## src/rtl/mandala_pkg.sv

```systemverilog
// Shared types and lookup tables for the mandala pattern engine.
//   mode_e        : animation mode as presented on the mode input
//   pulse_state_t : ring-pulse FSM state encoding
//   ANG_TA/ANG_TB : per-ring pair of angle bits whose XOR decides if a pixel is lit
//   TINT          : per-ring colour, three 6-bit channels {R,G,B}; the engine keeps
//                   the CBITS most significant bits of each channel
package mandala_pkg;

   typedef enum logic [1:0] {
      MODE_STATIC = 2'd0,
      MODE_ROT    = 2'd1,
      MODE_ROTCOL = 2'd2,
      MODE_PULSE  = 2'd3
   } mode_e;

   typedef logic [1:0] pulse_state_t;
   localparam pulse_state_t PS_IDLE   = 2'd0;
   localparam pulse_state_t PS_GROW   = 2'd1;
   localparam pulse_state_t PS_SHRINK = 2'd2;

   localparam logic [2:0] ANG_TA [16] = '{
      3'd0, 3'd1, 3'd2, 3'd3, 3'd4, 3'd5, 3'd6, 3'd7,
      3'd0, 3'd2, 3'd4, 3'd6, 3'd1, 3'd3, 3'd5, 3'd7
   };

   localparam logic [2:0] ANG_TB [16] = '{
      3'd1, 3'd2, 3'd3, 3'd4, 3'd5, 3'd6, 3'd7, 3'd0,
      3'd3, 3'd5, 3'd7, 3'd1, 3'd4, 3'd6, 3'd0, 3'd2
   };

   localparam logic [17:0] TINT [16] = '{
      {6'd63, 6'd0,  6'd0 },
      {6'd63, 6'd32, 6'd0 },
      {6'd63, 6'd63, 6'd0 },
      {6'd0,  6'd63, 6'd0 },
      {6'd0,  6'd63, 6'd63},
      {6'd0,  6'd0,  6'd63},
      {6'd32, 6'd0,  6'd63},
      {6'd63, 6'd0,  6'd63},
      {6'd63, 6'd63, 6'd63},
      {6'd16, 6'd16, 6'd16},
      {6'd48, 6'd16, 6'd0 },
      {6'd0,  6'd48, 6'd16},
      {6'd16, 6'd0,  6'd48},
      {6'd40, 6'd40, 6'd8 },
      {6'd8,  6'd40, 6'd40},
      {6'd40, 6'd8,  6'd40}
   };

   // Per-frame counter increment: speed 0..7 maps to a step of 1..8.
   function automatic logic [3:0] frame_step(input logic [2:0] speed);
      return {1'b0, speed} + 4'd1;
   endfunction

endpackage

```

## src/rtl/mandala_anim_ctrl.sv

```systemverilog
// Frame-rate animation state for the mandala engine: rotation counter, colour-cycle
// counter and the ring-pulse FSM. Everything moves only on frame_start, using the
// mode/speed present on that cycle, so the picture never tears mid-frame.
//   clk, rst_n   : pixel clock, synchronous active-low reset
//   frame_start  : one-cycle pulse at the start of vsync
//   mode, speed  : animation controls, only looked at on frame_start
//   rot_cnt_o    : 8-bit rotation added to the folded angle
//   base_o       : colour-cycle offset (top CBITS of the colour counter)
//   pulse_off_o  : offset added to the squared radius in pulse mode
//
// state     | meaning
// ----------+-----------------------------------------------------------
// PS_IDLE   | not pulsing, pulse_off held at 0
// PS_GROW   | pulse_off rising by 64*(speed+1) per frame up to PULSE_MAX
// PS_SHRINK | pulse_off falling by 64*(speed+1) per frame down to 0
module mandala_anim_ctrl
   import mandala_pkg::*;
#(
   parameter int CBITS      = 2,
   parameter int RING_SHIFT = 14,
   parameter int PULSE_MAX  = 8191
) (
   input  logic                  clk,
   input  logic                  rst_n,
   input  logic                  frame_start,
   input  logic [1:0]            mode,
   input  logic [2:0]            speed,
   output logic [7:0]            rot_cnt_o,
   output logic [CBITS-1:0]      base_o,
   output logic [RING_SHIFT-1:0] pulse_off_o
);

   // Headroom so the grow sum can be compared against PULSE_MAX before clamping.
   localparam int ACC_W = RING_SHIFT + 11;
   localparam logic [ACC_W-1:0] PMAX_W = ACC_W'(PULSE_MAX);

   logic [7:0]            rot_q, rot_d;
   logic [7:0]            col_q, col_d;
   logic [RING_SHIFT-1:0] pulse_q, pulse_d;
   pulse_state_t          state_q, state_d;

   mode_e            mode_s;
   logic [3:0]       inc;
   logic [ACC_W-1:0] step_w, pulse_w, grow_w;

   always_comb begin
      mode_s  = mode_e'(mode);
      inc     = frame_step(speed);
      step_w  = ACC_W'({inc, 6'b0});
      pulse_w = ACC_W'(pulse_q);
      grow_w  = pulse_w + step_w;
      rot_d   = rot_q;
      col_d   = col_q;
      pulse_d = pulse_q;
      state_d = state_q;
      if (frame_start) begin
         if (mode_s != MODE_STATIC) rot_d = rot_q + {4'b0, inc};
         if (mode_s == MODE_ROTCOL) col_d = col_q + {4'b0, inc};
         if (mode_s != MODE_PULSE) begin
            state_d = PS_IDLE;
            pulse_d = '0;
         end else begin
            case (state_q)
               // IDLE always holds pulse_off at 0, so leaving it takes the first
               // grow step on the same frame.
               PS_IDLE, PS_GROW: begin
                  if (grow_w >= PMAX_W) begin
                     pulse_d = PMAX_W[RING_SHIFT-1:0];
                     state_d = PS_SHRINK;
                  end else begin
                     pulse_d = grow_w[RING_SHIFT-1:0];
                     state_d = PS_GROW;
                  end
               end
               PS_SHRINK: begin
                  if (pulse_w <= step_w) begin
                     pulse_d = '0;
                     state_d = PS_GROW;
                  end else begin
                     pulse_d = pulse_q - step_w[RING_SHIFT-1:0];
                  end
               end
               default: begin
                  state_d = PS_IDLE;
                  pulse_d = '0;
               end
            endcase
         end
      end
   end

   always_ff @(posedge clk) begin
      if (!rst_n) begin
         rot_q   <= '0;
         col_q   <= '0;
         pulse_q <= '0;
         state_q <= PS_IDLE;
      end else begin
         rot_q   <= rot_d;
         col_q   <= col_d;
         pulse_q <= pulse_d;
         state_q <= state_d;
      end
   end

   assign rot_cnt_o   = rot_q;
   assign base_o      = col_q[7 -: CBITS];
   assign pulse_off_o = pulse_q;

endmodule

```

## src/rtl/mandala_pixel_pipe.sv

```systemverilog
// Three-stage mandala pixel pipeline for the TinyVGA tile.
//   S1: |dx|, |dy| from the pattern centre and the rotated folded angle
//   S2: saturated squared radius plus pulse offset
//   S3: ring select, angle-bit test and ring colour + colour-cycle base
// hsync/vsync/valid ride along the same three stages so colour and sync stay aligned.
//   clk, rst_n          : pixel clock, synchronous active-low reset
//   frame_start         : start-of-frame pulse, advances the animation
//   pix_valid           : display_on; rgb is forced to 0 when low
//   pix_x, pix_y        : current pixel coordinate
//   hsync_in, vsync_in  : raw syncs
//   mode, speed         : animation controls (used on frame_start only)
//   rgb                 : {R,G,B}, CBITS each
//   hsync_out, vsync_out: syncs delayed to match rgb
module mandala_pixel_pipe
   import mandala_pkg::*;
#(
   parameter int H_CENTER   = 320,
   parameter int V_CENTER   = 240,
   parameter int NUM_RINGS  = 8,
   parameter int RING_SHIFT = 14,
   parameter int CBITS      = 2,
   parameter int PULSE_MAX  = 8191
) (
   input  logic               clk,
   input  logic               rst_n,
   input  logic               frame_start,
   input  logic               pix_valid,
   input  logic [9:0]         pix_x,
   input  logic [9:0]         pix_y,
   input  logic               hsync_in,
   input  logic               vsync_in,
   input  logic [1:0]         mode,
   input  logic [2:0]         speed,
   output logic [3*CBITS-1:0] rgb,
   output logic               hsync_out,
   output logic               vsync_out
);

   localparam logic [9:0]  HC     = 10'(H_CENTER);
   localparam logic [9:0]  VC     = 10'(V_CENTER);
   localparam logic [20:0] NRINGS = 21'(NUM_RINGS);

   logic [7:0]            rot_cnt;
   logic [CBITS-1:0]      base;
   logic [RING_SHIFT-1:0] pulse_off;

   mandala_anim_ctrl #(
      .CBITS      (CBITS),
      .RING_SHIFT (RING_SHIFT),
      .PULSE_MAX  (PULSE_MAX)
   ) u_anim (
      .clk         (clk),
      .rst_n       (rst_n),
      .frame_start (frame_start),
      .mode        (mode),
      .speed       (speed),
      .rot_cnt_o   (rot_cnt),
      .base_o      (base),
      .pulse_off_o (pulse_off)
   );

   // Stage 1. pulse_off and base are captured with the pixel so a frame_start
   // that lands while the pixel is in flight cannot change its colour.
   logic [9:0]            dx_d, dy_d;
   logic [7:0]            ang_d;
   logic [9:0]            dx_q, dy_q;
   logic [7:0]            ang1_q;
   logic [RING_SHIFT-1:0] pulse1_q;
   logic [CBITS-1:0]      base1_q;
   logic                  v1_q, hs1_q, vs1_q;

   always_comb begin
      dx_d  = (pix_x >= HC) ? pix_x - HC : HC - pix_x;
      dy_d  = (pix_y >= VC) ? pix_y - VC : VC - pix_y;
      ang_d = (dx_d[7:0] ^ dy_d[7:0]) + rot_cnt;
   end

   always_ff @(posedge clk) begin
      if (!rst_n) begin
         dx_q     <= '0;
         dy_q     <= '0;
         ang1_q   <= '0;
         pulse1_q <= '0;
         base1_q  <= '0;
         v1_q     <= 1'b0;
         hs1_q    <= 1'b0;
         vs1_q    <= 1'b0;
      end else begin
         dx_q     <= dx_d;
         dy_q     <= dy_d;
         ang1_q   <= ang_d;
         pulse1_q <= pulse_off;
         base1_q  <= base;
         v1_q     <= pix_valid;
         hs1_q    <= hsync_in;
         vs1_q    <= vsync_in;
      end
   end

   // Stage 2
   logic [19:0]      dx2, dy2, r2;
   logic [20:0]      r2_sum, rsum_d;
   logic [20:0]      rsum2_q;
   logic [7:0]       ang2_q;
   logic [CBITS-1:0] base2_q;
   logic             v2_q, hs2_q, vs2_q;

   always_comb begin
      dx2    = {10'b0, dx_q} * {10'b0, dx_q};
      dy2    = {10'b0, dy_q} * {10'b0, dy_q};
      r2_sum = {1'b0, dx2} + {1'b0, dy2};
      r2     = r2_sum[20] ? 20'hFFFFF : r2_sum[19:0];
      rsum_d = {1'b0, r2} + 21'(pulse1_q);
   end

   always_ff @(posedge clk) begin
      if (!rst_n) begin
         rsum2_q <= '0;
         ang2_q  <= '0;
         base2_q <= '0;
         v2_q    <= 1'b0;
         hs2_q   <= 1'b0;
         vs2_q   <= 1'b0;
      end else begin
         rsum2_q <= rsum_d;
         ang2_q  <= ang1_q;
         base2_q <= base1_q;
         v2_q    <= v1_q;
         hs2_q   <= hs1_q;
         vs2_q   <= vs1_q;
      end
   end

   // Stage 3
   logic [20:0]        ring;
   logic [3:0]         idx;
   logic [17:0]        tint_w;
   logic               lit;
   logic [3*CBITS-1:0] rgb_d;
   logic [3*CBITS-1:0] rgb_q;
   logic               hs3_q, vs3_q;

   always_comb begin
      ring   = rsum2_q >> RING_SHIFT;
      idx    = ring[3:0];
      tint_w = TINT[idx];
      lit    = v2_q && (ring < NRINGS) &&
               (ang2_q[ANG_TA[idx]] ^ ang2_q[ANG_TB[idx]]);
      rgb_d  = '0;
      if (lit) begin
         // Channel c=0 is blue (low bits); each channel wraps on its own.
         for (int c = 0; c < 3; c++) begin
            rgb_d[c*CBITS +: CBITS] = tint_w[c*6 + 6 - CBITS +: CBITS] + base2_q;
         end
      end
   end

   always_ff @(posedge clk) begin
      if (!rst_n) begin
         rgb_q <= '0;
         hs3_q <= 1'b0;
         vs3_q <= 1'b0;
      end else begin
         rgb_q <= rgb_d;
         hs3_q <= hs2_q;
         vs3_q <= vs2_q;
      end
   end

   assign rgb       = rgb_q;
   assign hsync_out = hs3_q;
   assign vsync_out = vs3_q;

endmodule

```

## config.mk

```make
export PLATFORM = ihp-sg13g2
export DESIGN_NAME = mandala_pixel_pipe
export DESIGN_NICKNAME = d
export VERILOG_FILES = /design/src/rtl/mandala_pkg.sv /design/src/rtl/mandala_anim_ctrl.sv /design/src/rtl/mandala_pixel_pipe.sv
export SDC_FILE = /design/constraint.sdc
export NUM_CORES = 1
export LEC_CHECK = 0
export ABC_AREA = 1
export BUFFER_PORTS_ARGS = -buffer_cell sg13g2_buf_2
export CAP_MARGIN = 20
export CORE_MARGIN = 17
export CORE_UTILIZATION = 65
export CTS_CLUSTER_SIZE = 6
export DETAILED_ROUTE_END_ITERATION = 7
export HOLD_SLACK_MARGIN = 0.02
export PLACE_DENSITY = 0.84
export SETUP_SLACK_MARGIN = 0.1
export SYNTH_ARGS = -nofsm -noshare
export SYNTH_HDL_FRONTEND = slang
export SYNTH_SLANG_ARGS = --single-unit
```

## constraint.sdc

```tcl
create_clock -name clk -period 4.3 [get_ports clk]
set_clock_uncertainty 0.05 [all_clocks]
set_input_delay 0.645 -clock clk [delete_from_list [all_inputs] [get_ports clk]]
set_output_delay 0.645 -clock clk [all_outputs]
set_load 0.005 [all_outputs]
```

==> run summary, run 1 <==
Num CTS Buffers -> 17
Metal3 wire length -> 17,800 um
Req. time, crit path -> 4.44 ns
DR pass1 iterations -> 5
Worst EP arrival -> 4.37 ns
Critical path origin -> dy_q[2]
Fmax -> 236 MHz
largest net degree at the start of global routing -> 17
port bufs -> 38
synthesized area -> 22,100 um2
status -> finished, violations left
reported leakage power -> 683 nW
Ant. Diodes -> 0
Clock Latency Late Sink -> 0.30 ns
# fillers -> 1,620
Final Cell Area -> 24,700 um2
drc violations -> 0
CP Launch Type -> register
Stages on worst setup path -> 45
CP max stage cell -> dfrbpq_2
core footprint -> 33,400 um2
CP most frequent cell -> nand2_2
worst slew margin relative to its limit -> 85.6%
flop2flop setup slack -> 0.07 ns
Routed WL -> 43,800 um
Synth Instances -> 1,978
hold crit path type -> register to register
placed cell area -> 22,500 um2
Die H -> 218 um
Final Hold Vio Count -> 0
CP bufs+invs -> 5
cell taking the most area after synthesis -> dfrbpq_1
mux cell area share after synthesis -> 0%
Post-DP HPWL -> 33,800 um
row cnt -> 48
max-fanout violation count -> 1
fin nets -> 2,267
Cell variety after synth -> 36
final RePlAce weighted congestion -> 0.512
DR vias/cell -> 5.70
largest family of logic cells by synthesized area -> simple AND/OR/NAND/NOR gates
Slew @ Worst Pin -> 0.361 ns
FF+latch count, synth -> 97
Initial Utilization -> 66.2%
# Taps -> 0
Worst R2R Start -> dy_q[2]
clock sinks -> 97
crit-path leading delay family -> simple AND/OR/NAND/NOR gates
complex-gate fraction of the synthesized area -> 11.8%
Die Wd -> 218 um
Antenna Nets Post-Route -> 0
XOR/XNOR Fraction of Synth Area -> 16.7%
Synth area leaders -> dfrbpq_1 22%, nand2_1 12%, xnor2_1 12%, inv_1 7.0%, nand3_1 6.1%
initial antenna violation count -> 0
Global Route Usage Sum -> 11.4%
# IOs -> 39
Root Driver -> buf_8
Critical Path End Type -> register
Area Overhead vs Synth -> 11.7%
synth warn -> 1
Synth top area share -> 21.5%
end of the critical path -> rsum2_q[19]
clock transition at the registers of the reported paths -> 0.03 ns
share of layout cells above drive strength 1 -> 14.5%
violations in the final reports -> fanout limit
H-Tree Depth -> 4
# Max-Cap Violations -> 0
Metal4 routed WL -> 2650 um
worst r2r dst -> rsum2_q[19]
placed cell count -> 2,097
Final min period -> 4.23 ns
die area -> 47,700 um2
r2r worst-path depth -> 45
Seq/Total Area, Yosys -> 21.5%
Power Density -> 158 nW/um2
fin cells -> 2,249
final setup fails -> 0
syn_area_per_cell -> 11.2 um2
CTS tree -> done
prevailing post-synth register cell -> dfrbpq_1
CP Max Fanout -> 6
worst vdd ir -> 5.12 mV
vias in the first global route -> 11.8k
fin crit share -> 98.5%
crit path kind -> register to register
simple-gate share of the synthesized area -> 37.6%
CTS Hold Bufs -> 0
GRT Residual Overflow -> 0
Metal2 wire length -> 23,200 um
Max Buffers Root-to-Sink -> 2
RSZ-0062 raised after global routing -> true
wire length per cell -> 19.5 um
first-pass GRT wire length -> 67,200 um
drt first-iter violations -> 837
Slew Limit Fails -> 0
vias post-DR -> 12.8k
Crit path largest cell delay -> 0.23 ns
cells in the final DEF, fill, tap and decap left out:
master / synthesis / final
and2_2: 0 / 2
a21o_1: 8 / 8
inv_1: 285 / 297
xnor2_1: 181 / 181
dfrbpq_2: 0 / 17
a221oi_1: 1 / 1
nor2_1: 177 / 163
nor4_1: 4 / 4
buf_16: 3 / 16
or2_1: 5 / 5
inv_4: 5 / 5
a21oi_1: 125 / 112
inv_2: 13 / 16
nor2b_2: 10 / 12
nand2b_2: 4 / 5
nand2_2: 89 / 121
nor3_2: 2 / 4
dfrbpq_1: 97 / 80
buf_1: 35 / 147
nand2_1: 362 / 330
nand3b_1: 11 / 11
nor3_1: 33 / 31
a21oi_2: 18 / 31
buf_8: 21 / 4
buf_2: 4 / 53
tiehi: 1 / 97
and2_1: 25 / 23
buf_4: 6 / 9
nor2b_1: 40 / 38
o21ai_1: 87 / 87
nand2b_1: 51 / 50
nand3_1: 149 / 149
inv_8: 1 / 1
a22oi_1: 29 / 29
and3_1: 6 / 6
xor2_1: 73 / 73
nor2_2: 15 / 29
nand4_1: 2 / 2
final cells by class:
class                           instances  area, um2  area share [%]
Clock buffer                           17        749            3.04
Clock inverter                         15       81.6           0.331
Inverter                              304       1720            6.99
Multi-Input combinational cell       1507      14900            60.3
Sequential cell                        97       4780            19.4
Tie cell                               97        704            2.86
Timing Repair Buffer                  212       1750            7.09
stage by stage:
step | hold slack, ns | setup TNS, ns | utilization [%] | power [W] | setup slack (ns)
finish | 0.202 | 0 | 73.9 | 0.00389 | 0.0657
global route | 0.191 | -1.34 | 73.9 | 0.00411 | -0.275
CTS | 0.198 | 0 | 70.6 | 0.00369 | 0.101
detailed placement | 0.196 | -0.155 | 67.5 | 0.00278 | -0.0715
global placement | 0.195 | 0 | 67.5 | 0.00273 | 0.0884
floorplan | 0.191 | 0 | - | 0.00254 | 0.544
registers in the layout, summed over array words and instances (netlist names), 2 cells and up:
signal,count
u_anim.col_q,8
dy_q,10
ang2_q,8
base2_q,2
base1_q,2
ang1_q,8
u_anim.state_q,2
rgb,6
u_anim.pulse_off_o,9
u_anim.rot_cnt_o,8
dx_q,10
pulse1_q,9
rsum2_q,7
synthesized netlist by cell type (8+ instances only):
cell      number
o21ai_1       87
nor2_2        15
inv_1        285
nor2_1       177
and2_1        25
nand2_2       89
xor2_1        73
nor3_1        33
nor2b_2       10
nor2b_1       40
buf_1         35
a21oi_2       18
a22oi_1       29
a21oi_1      125
buf_8         21
nand2_1      362
dfrbpq_1      97
nand2b_1      51
inv_2         13
xnor2_1      181
a21o_1         8
nand3_1      149
nand3b_1      11
repair_timing:
action / in CTS / in global routing
resized for setup: 10 / 97
setup endpoints to repair: 7 / 7
pin swaps: 22 / 110
setup buffers: 21 / 99
worst min-delay path by stage:
stage	from	endpoint	slack (ns)	cells past startpoint
after floorplan	ang1_q[0]	ang2_q[0]	0.19	2
after global placement	hs2_q	hsync_out	0.19	2
after detailed placement	v1_q	v2_q	0.20	2
after CTS	base1_q[1]	base2_q[1]	0.20	2
after global routing	ang1_q[6]	ang2_q[6]	0.19	2
final	ang1_q[6]	ang2_q[6]	0.20	2
worst register-to-register path: cells and delay by family, from the launching register on:
family	cells	stage delay (ns)
simple gates	34	2.58
xor+xnor	4	0.62
buf+inv	5	0.37
compound gates	2	0.30
flops	1	0.23
cell families after synthesis:
family,after synthesis
other cells,1
simple gates,985
xor+xnor,254
buf+inv,373
compound gates,268
flops,97
routing by layer:
layer   GRT usage, %  part of all wire (%)
Metal4        0.0830                   6.1
Metal3          17.9                    41
Metal5             0                 0.078
Metal2          29.0                    53
report_power, final:
group          internal [W]  switching [W]  total, W
logic              0.000677        0.00101   0.00168
clock network      0.000568       0.000289  0.000857
registers           0.00130      0.0000434   0.00135
No activity file was read; power rests on OpenSTA's default activity.
==> run 2, diff against run 1 <==
Settings changed: CORE_UTILIZATION 65 to 59, PLACE_DENSITY 0.84 to 0.8.
Clock period 4.3 ns to 3.4 ns, I/O delays scaled along.
==> run summary, run 2 (synthesis results as in run 1) <==
Worst R2R Start -> dy_q[8]
flop2flop setup slack -> -0.99 ns
largest registers -> dx_q x10, dy_q x10
clock sinks -> 97
CP Launch Type -> register
DR vias/cell -> 5.47
# Max-Cap Violations -> 0
crit path kind -> register to register
largest net degree at the start of global routing -> 17
vias post-DR -> 14.9k
initial antenna violation count -> 0
fin cells -> 2,725
Num CTS Buffers -> 17
worst vdd ir -> 6.61 mV
Ant. Diodes -> 0
end of the critical path -> rsum2_q[20]
die area -> 51,700 um2
drt first-iter violations -> 1,052
port bufs -> 38
placed cell count -> 2,614
fin nets -> 2,743
violations in the final reports -> fanout limit, setup timing
GRT Residual Overflow -> 0
multi-input combinational cell area -> 14,900 um2
reported leakage power -> 706 nW
combinational power share -> 47.4%
Slew Limit Fails -> 0
CTS Hold Bufs -> 0
Critical Path End Type -> register
Flop pwr share -> 32.1%
hold_ws -> 0.204 ns
Net Sw Frac -> 35.1%
Final min period -> 4.39 ns
DR pass1 iterations -> 5
Cell Int Power -> 0.00343 W
Max Buffers Root-to-Sink -> 2
final setup fails -> 7
final RePlAce weighted congestion -> 0.529
Power Density -> 188 nW/um2
most common cell after layout, fill and taps aside -> buf_1
# IOs -> 39
Fmax -> 228 MHz
P_sw -> 0.00185 W
worst r2r dst -> rsum2_q[20]
H-Tree Depth -> 4
Routed WL -> 50,800 um
CP most frequent cell -> nand2_2
Post-DP HPWL -> 39,100 um
CP max stage cell -> dfrbpq_2
CTS tree -> done
# Taps -> 0
Initial Utilization -> 60.5%
Global Route Usage Sum -> 12.5%
r2r worst-path depth -> 45
wire length per cell -> 18.6 um
Clock Latency Late Sink -> 0.30 ns
Final Hold Vio Count -> 0
share of layout cells above drive strength 1 -> 13.0%
Clk network pwr share -> 20.5%
CP Max Fanout -> 8
Slew @ Worst Pin -> 0.316 ns
Critical path origin -> dy_q[8]
max-fanout violation count -> 1
Req. time, crit path -> 3.52 ns
row cnt -> 50
Crit path largest cell delay -> 0.24 ns
Die H -> 227 um
# fillers -> 1,613
clock transition at the registers of the reported paths -> 0.03 ns
Sequential Area -> 4770 um2
drc violations -> 0
RSZ-0062 raised after global routing -> true
status -> finished, violations left
core footprint -> 36,500 um2
setup slack after layout -> -0.990 ns
Die Wd -> 227 um
final core occ -> 77.3%
first-pass GRT wire length -> 79,200 um
Root Driver -> buf_8
hold wc startpoint -> vs1_q
fin crit share -> 129%
Area Overhead vs Synth -> 27.6%
hold crit path type -> register to register
worst slew margin relative to its limit -> 87.4%
leading cell types in the layout, fill and taps excluded -> 585 x buf_1, 329 x nand2_1, 296 x inv_1, 181 x xnor2_1, 167 x nor2_1
Antenna Nets Post-Route -> 0
Worst EP arrival -> 4.51 ns
vias in the first global route -> 13.5k
## run 2: cell count changes in the layout (fill, tap and decap cells not counted), sizes merged
cell and delta:
buf +476
## run 2: critical path: cells and delay by family (launching register included)
kind | cells | cell delay (ns)
compound gates | 5 | 0.52
xor+xnor | 6 | 0.91
buf+inv | 11 | 0.88
simple gates | 23 | 1.67
flops | 1 | 0.24
## run 2: per-layer routing
| metal | wire [um] | GRT usage [%] |
|---|---|---|
| Metal2 | 26000 | 33.1 |
| Metal3 | 19700 | 17.8 |
| Metal4 | 5060 | 0.667 |
| Metal5 | 24 | 0 |
## run 2: cell type report
cell class,count,area share (%)
Timing Repair Buffer,688,18.8
Inverter,304,6.13
Multi-Input combinational cell,1507,52.7
Clock buffer,17,2.66
Tie cell,97,2.50
Sequential cell,97,16.9
Clock inverter,15,0.290
## run 2: power by group through the flow
stage	sequential [W]	clock [W]	combinational, W
after floorplan	0.00167	0	0.00156
after global routing	0.00170	0.00115	0.00274
final	0.00170	0.00109	0.00250
after detailed placement	0.00170	0	0.00219
after CTS	0.00169	0.00109	0.00232
after global placement	0.00170	0	0.00209
## run 2: worst min-delay path by stage
stage	to	slack (ns)	cells past startpoint
after global placement	hs2_q	0.20	2
after CTS	v2_q	0.20	2
after global routing	vs2_q	0.21	2
final	vs2_q	0.20	2
after floorplan	ang2_q[0]	0.19	2
after detailed placement	vs2_q	0.19	2
## run 2: repair_timing
item,in CTS,in global routing
pin swaps,54,81
gates resized for setup,49,52
cloned,0,0
setup endpoints to repair,7,7
endpoints found under the hold margin,0,0
setup buffers,48,31
## run 2: stage by stage
step                instance area [um2]  TNS (ns)  power [W]  setup WS, ns
floorplan                         22800     -1.51    0.00323        -0.353
global placement                  26400     -3.96    0.00380        -0.631
detailed placement                26400     -5.44    0.00389        -0.856
CTS                               27800     -4.85    0.00511        -0.741
global route                      28200     -9.25    0.00559         -1.37
finish                            28200     -6.63    0.00529        -0.990
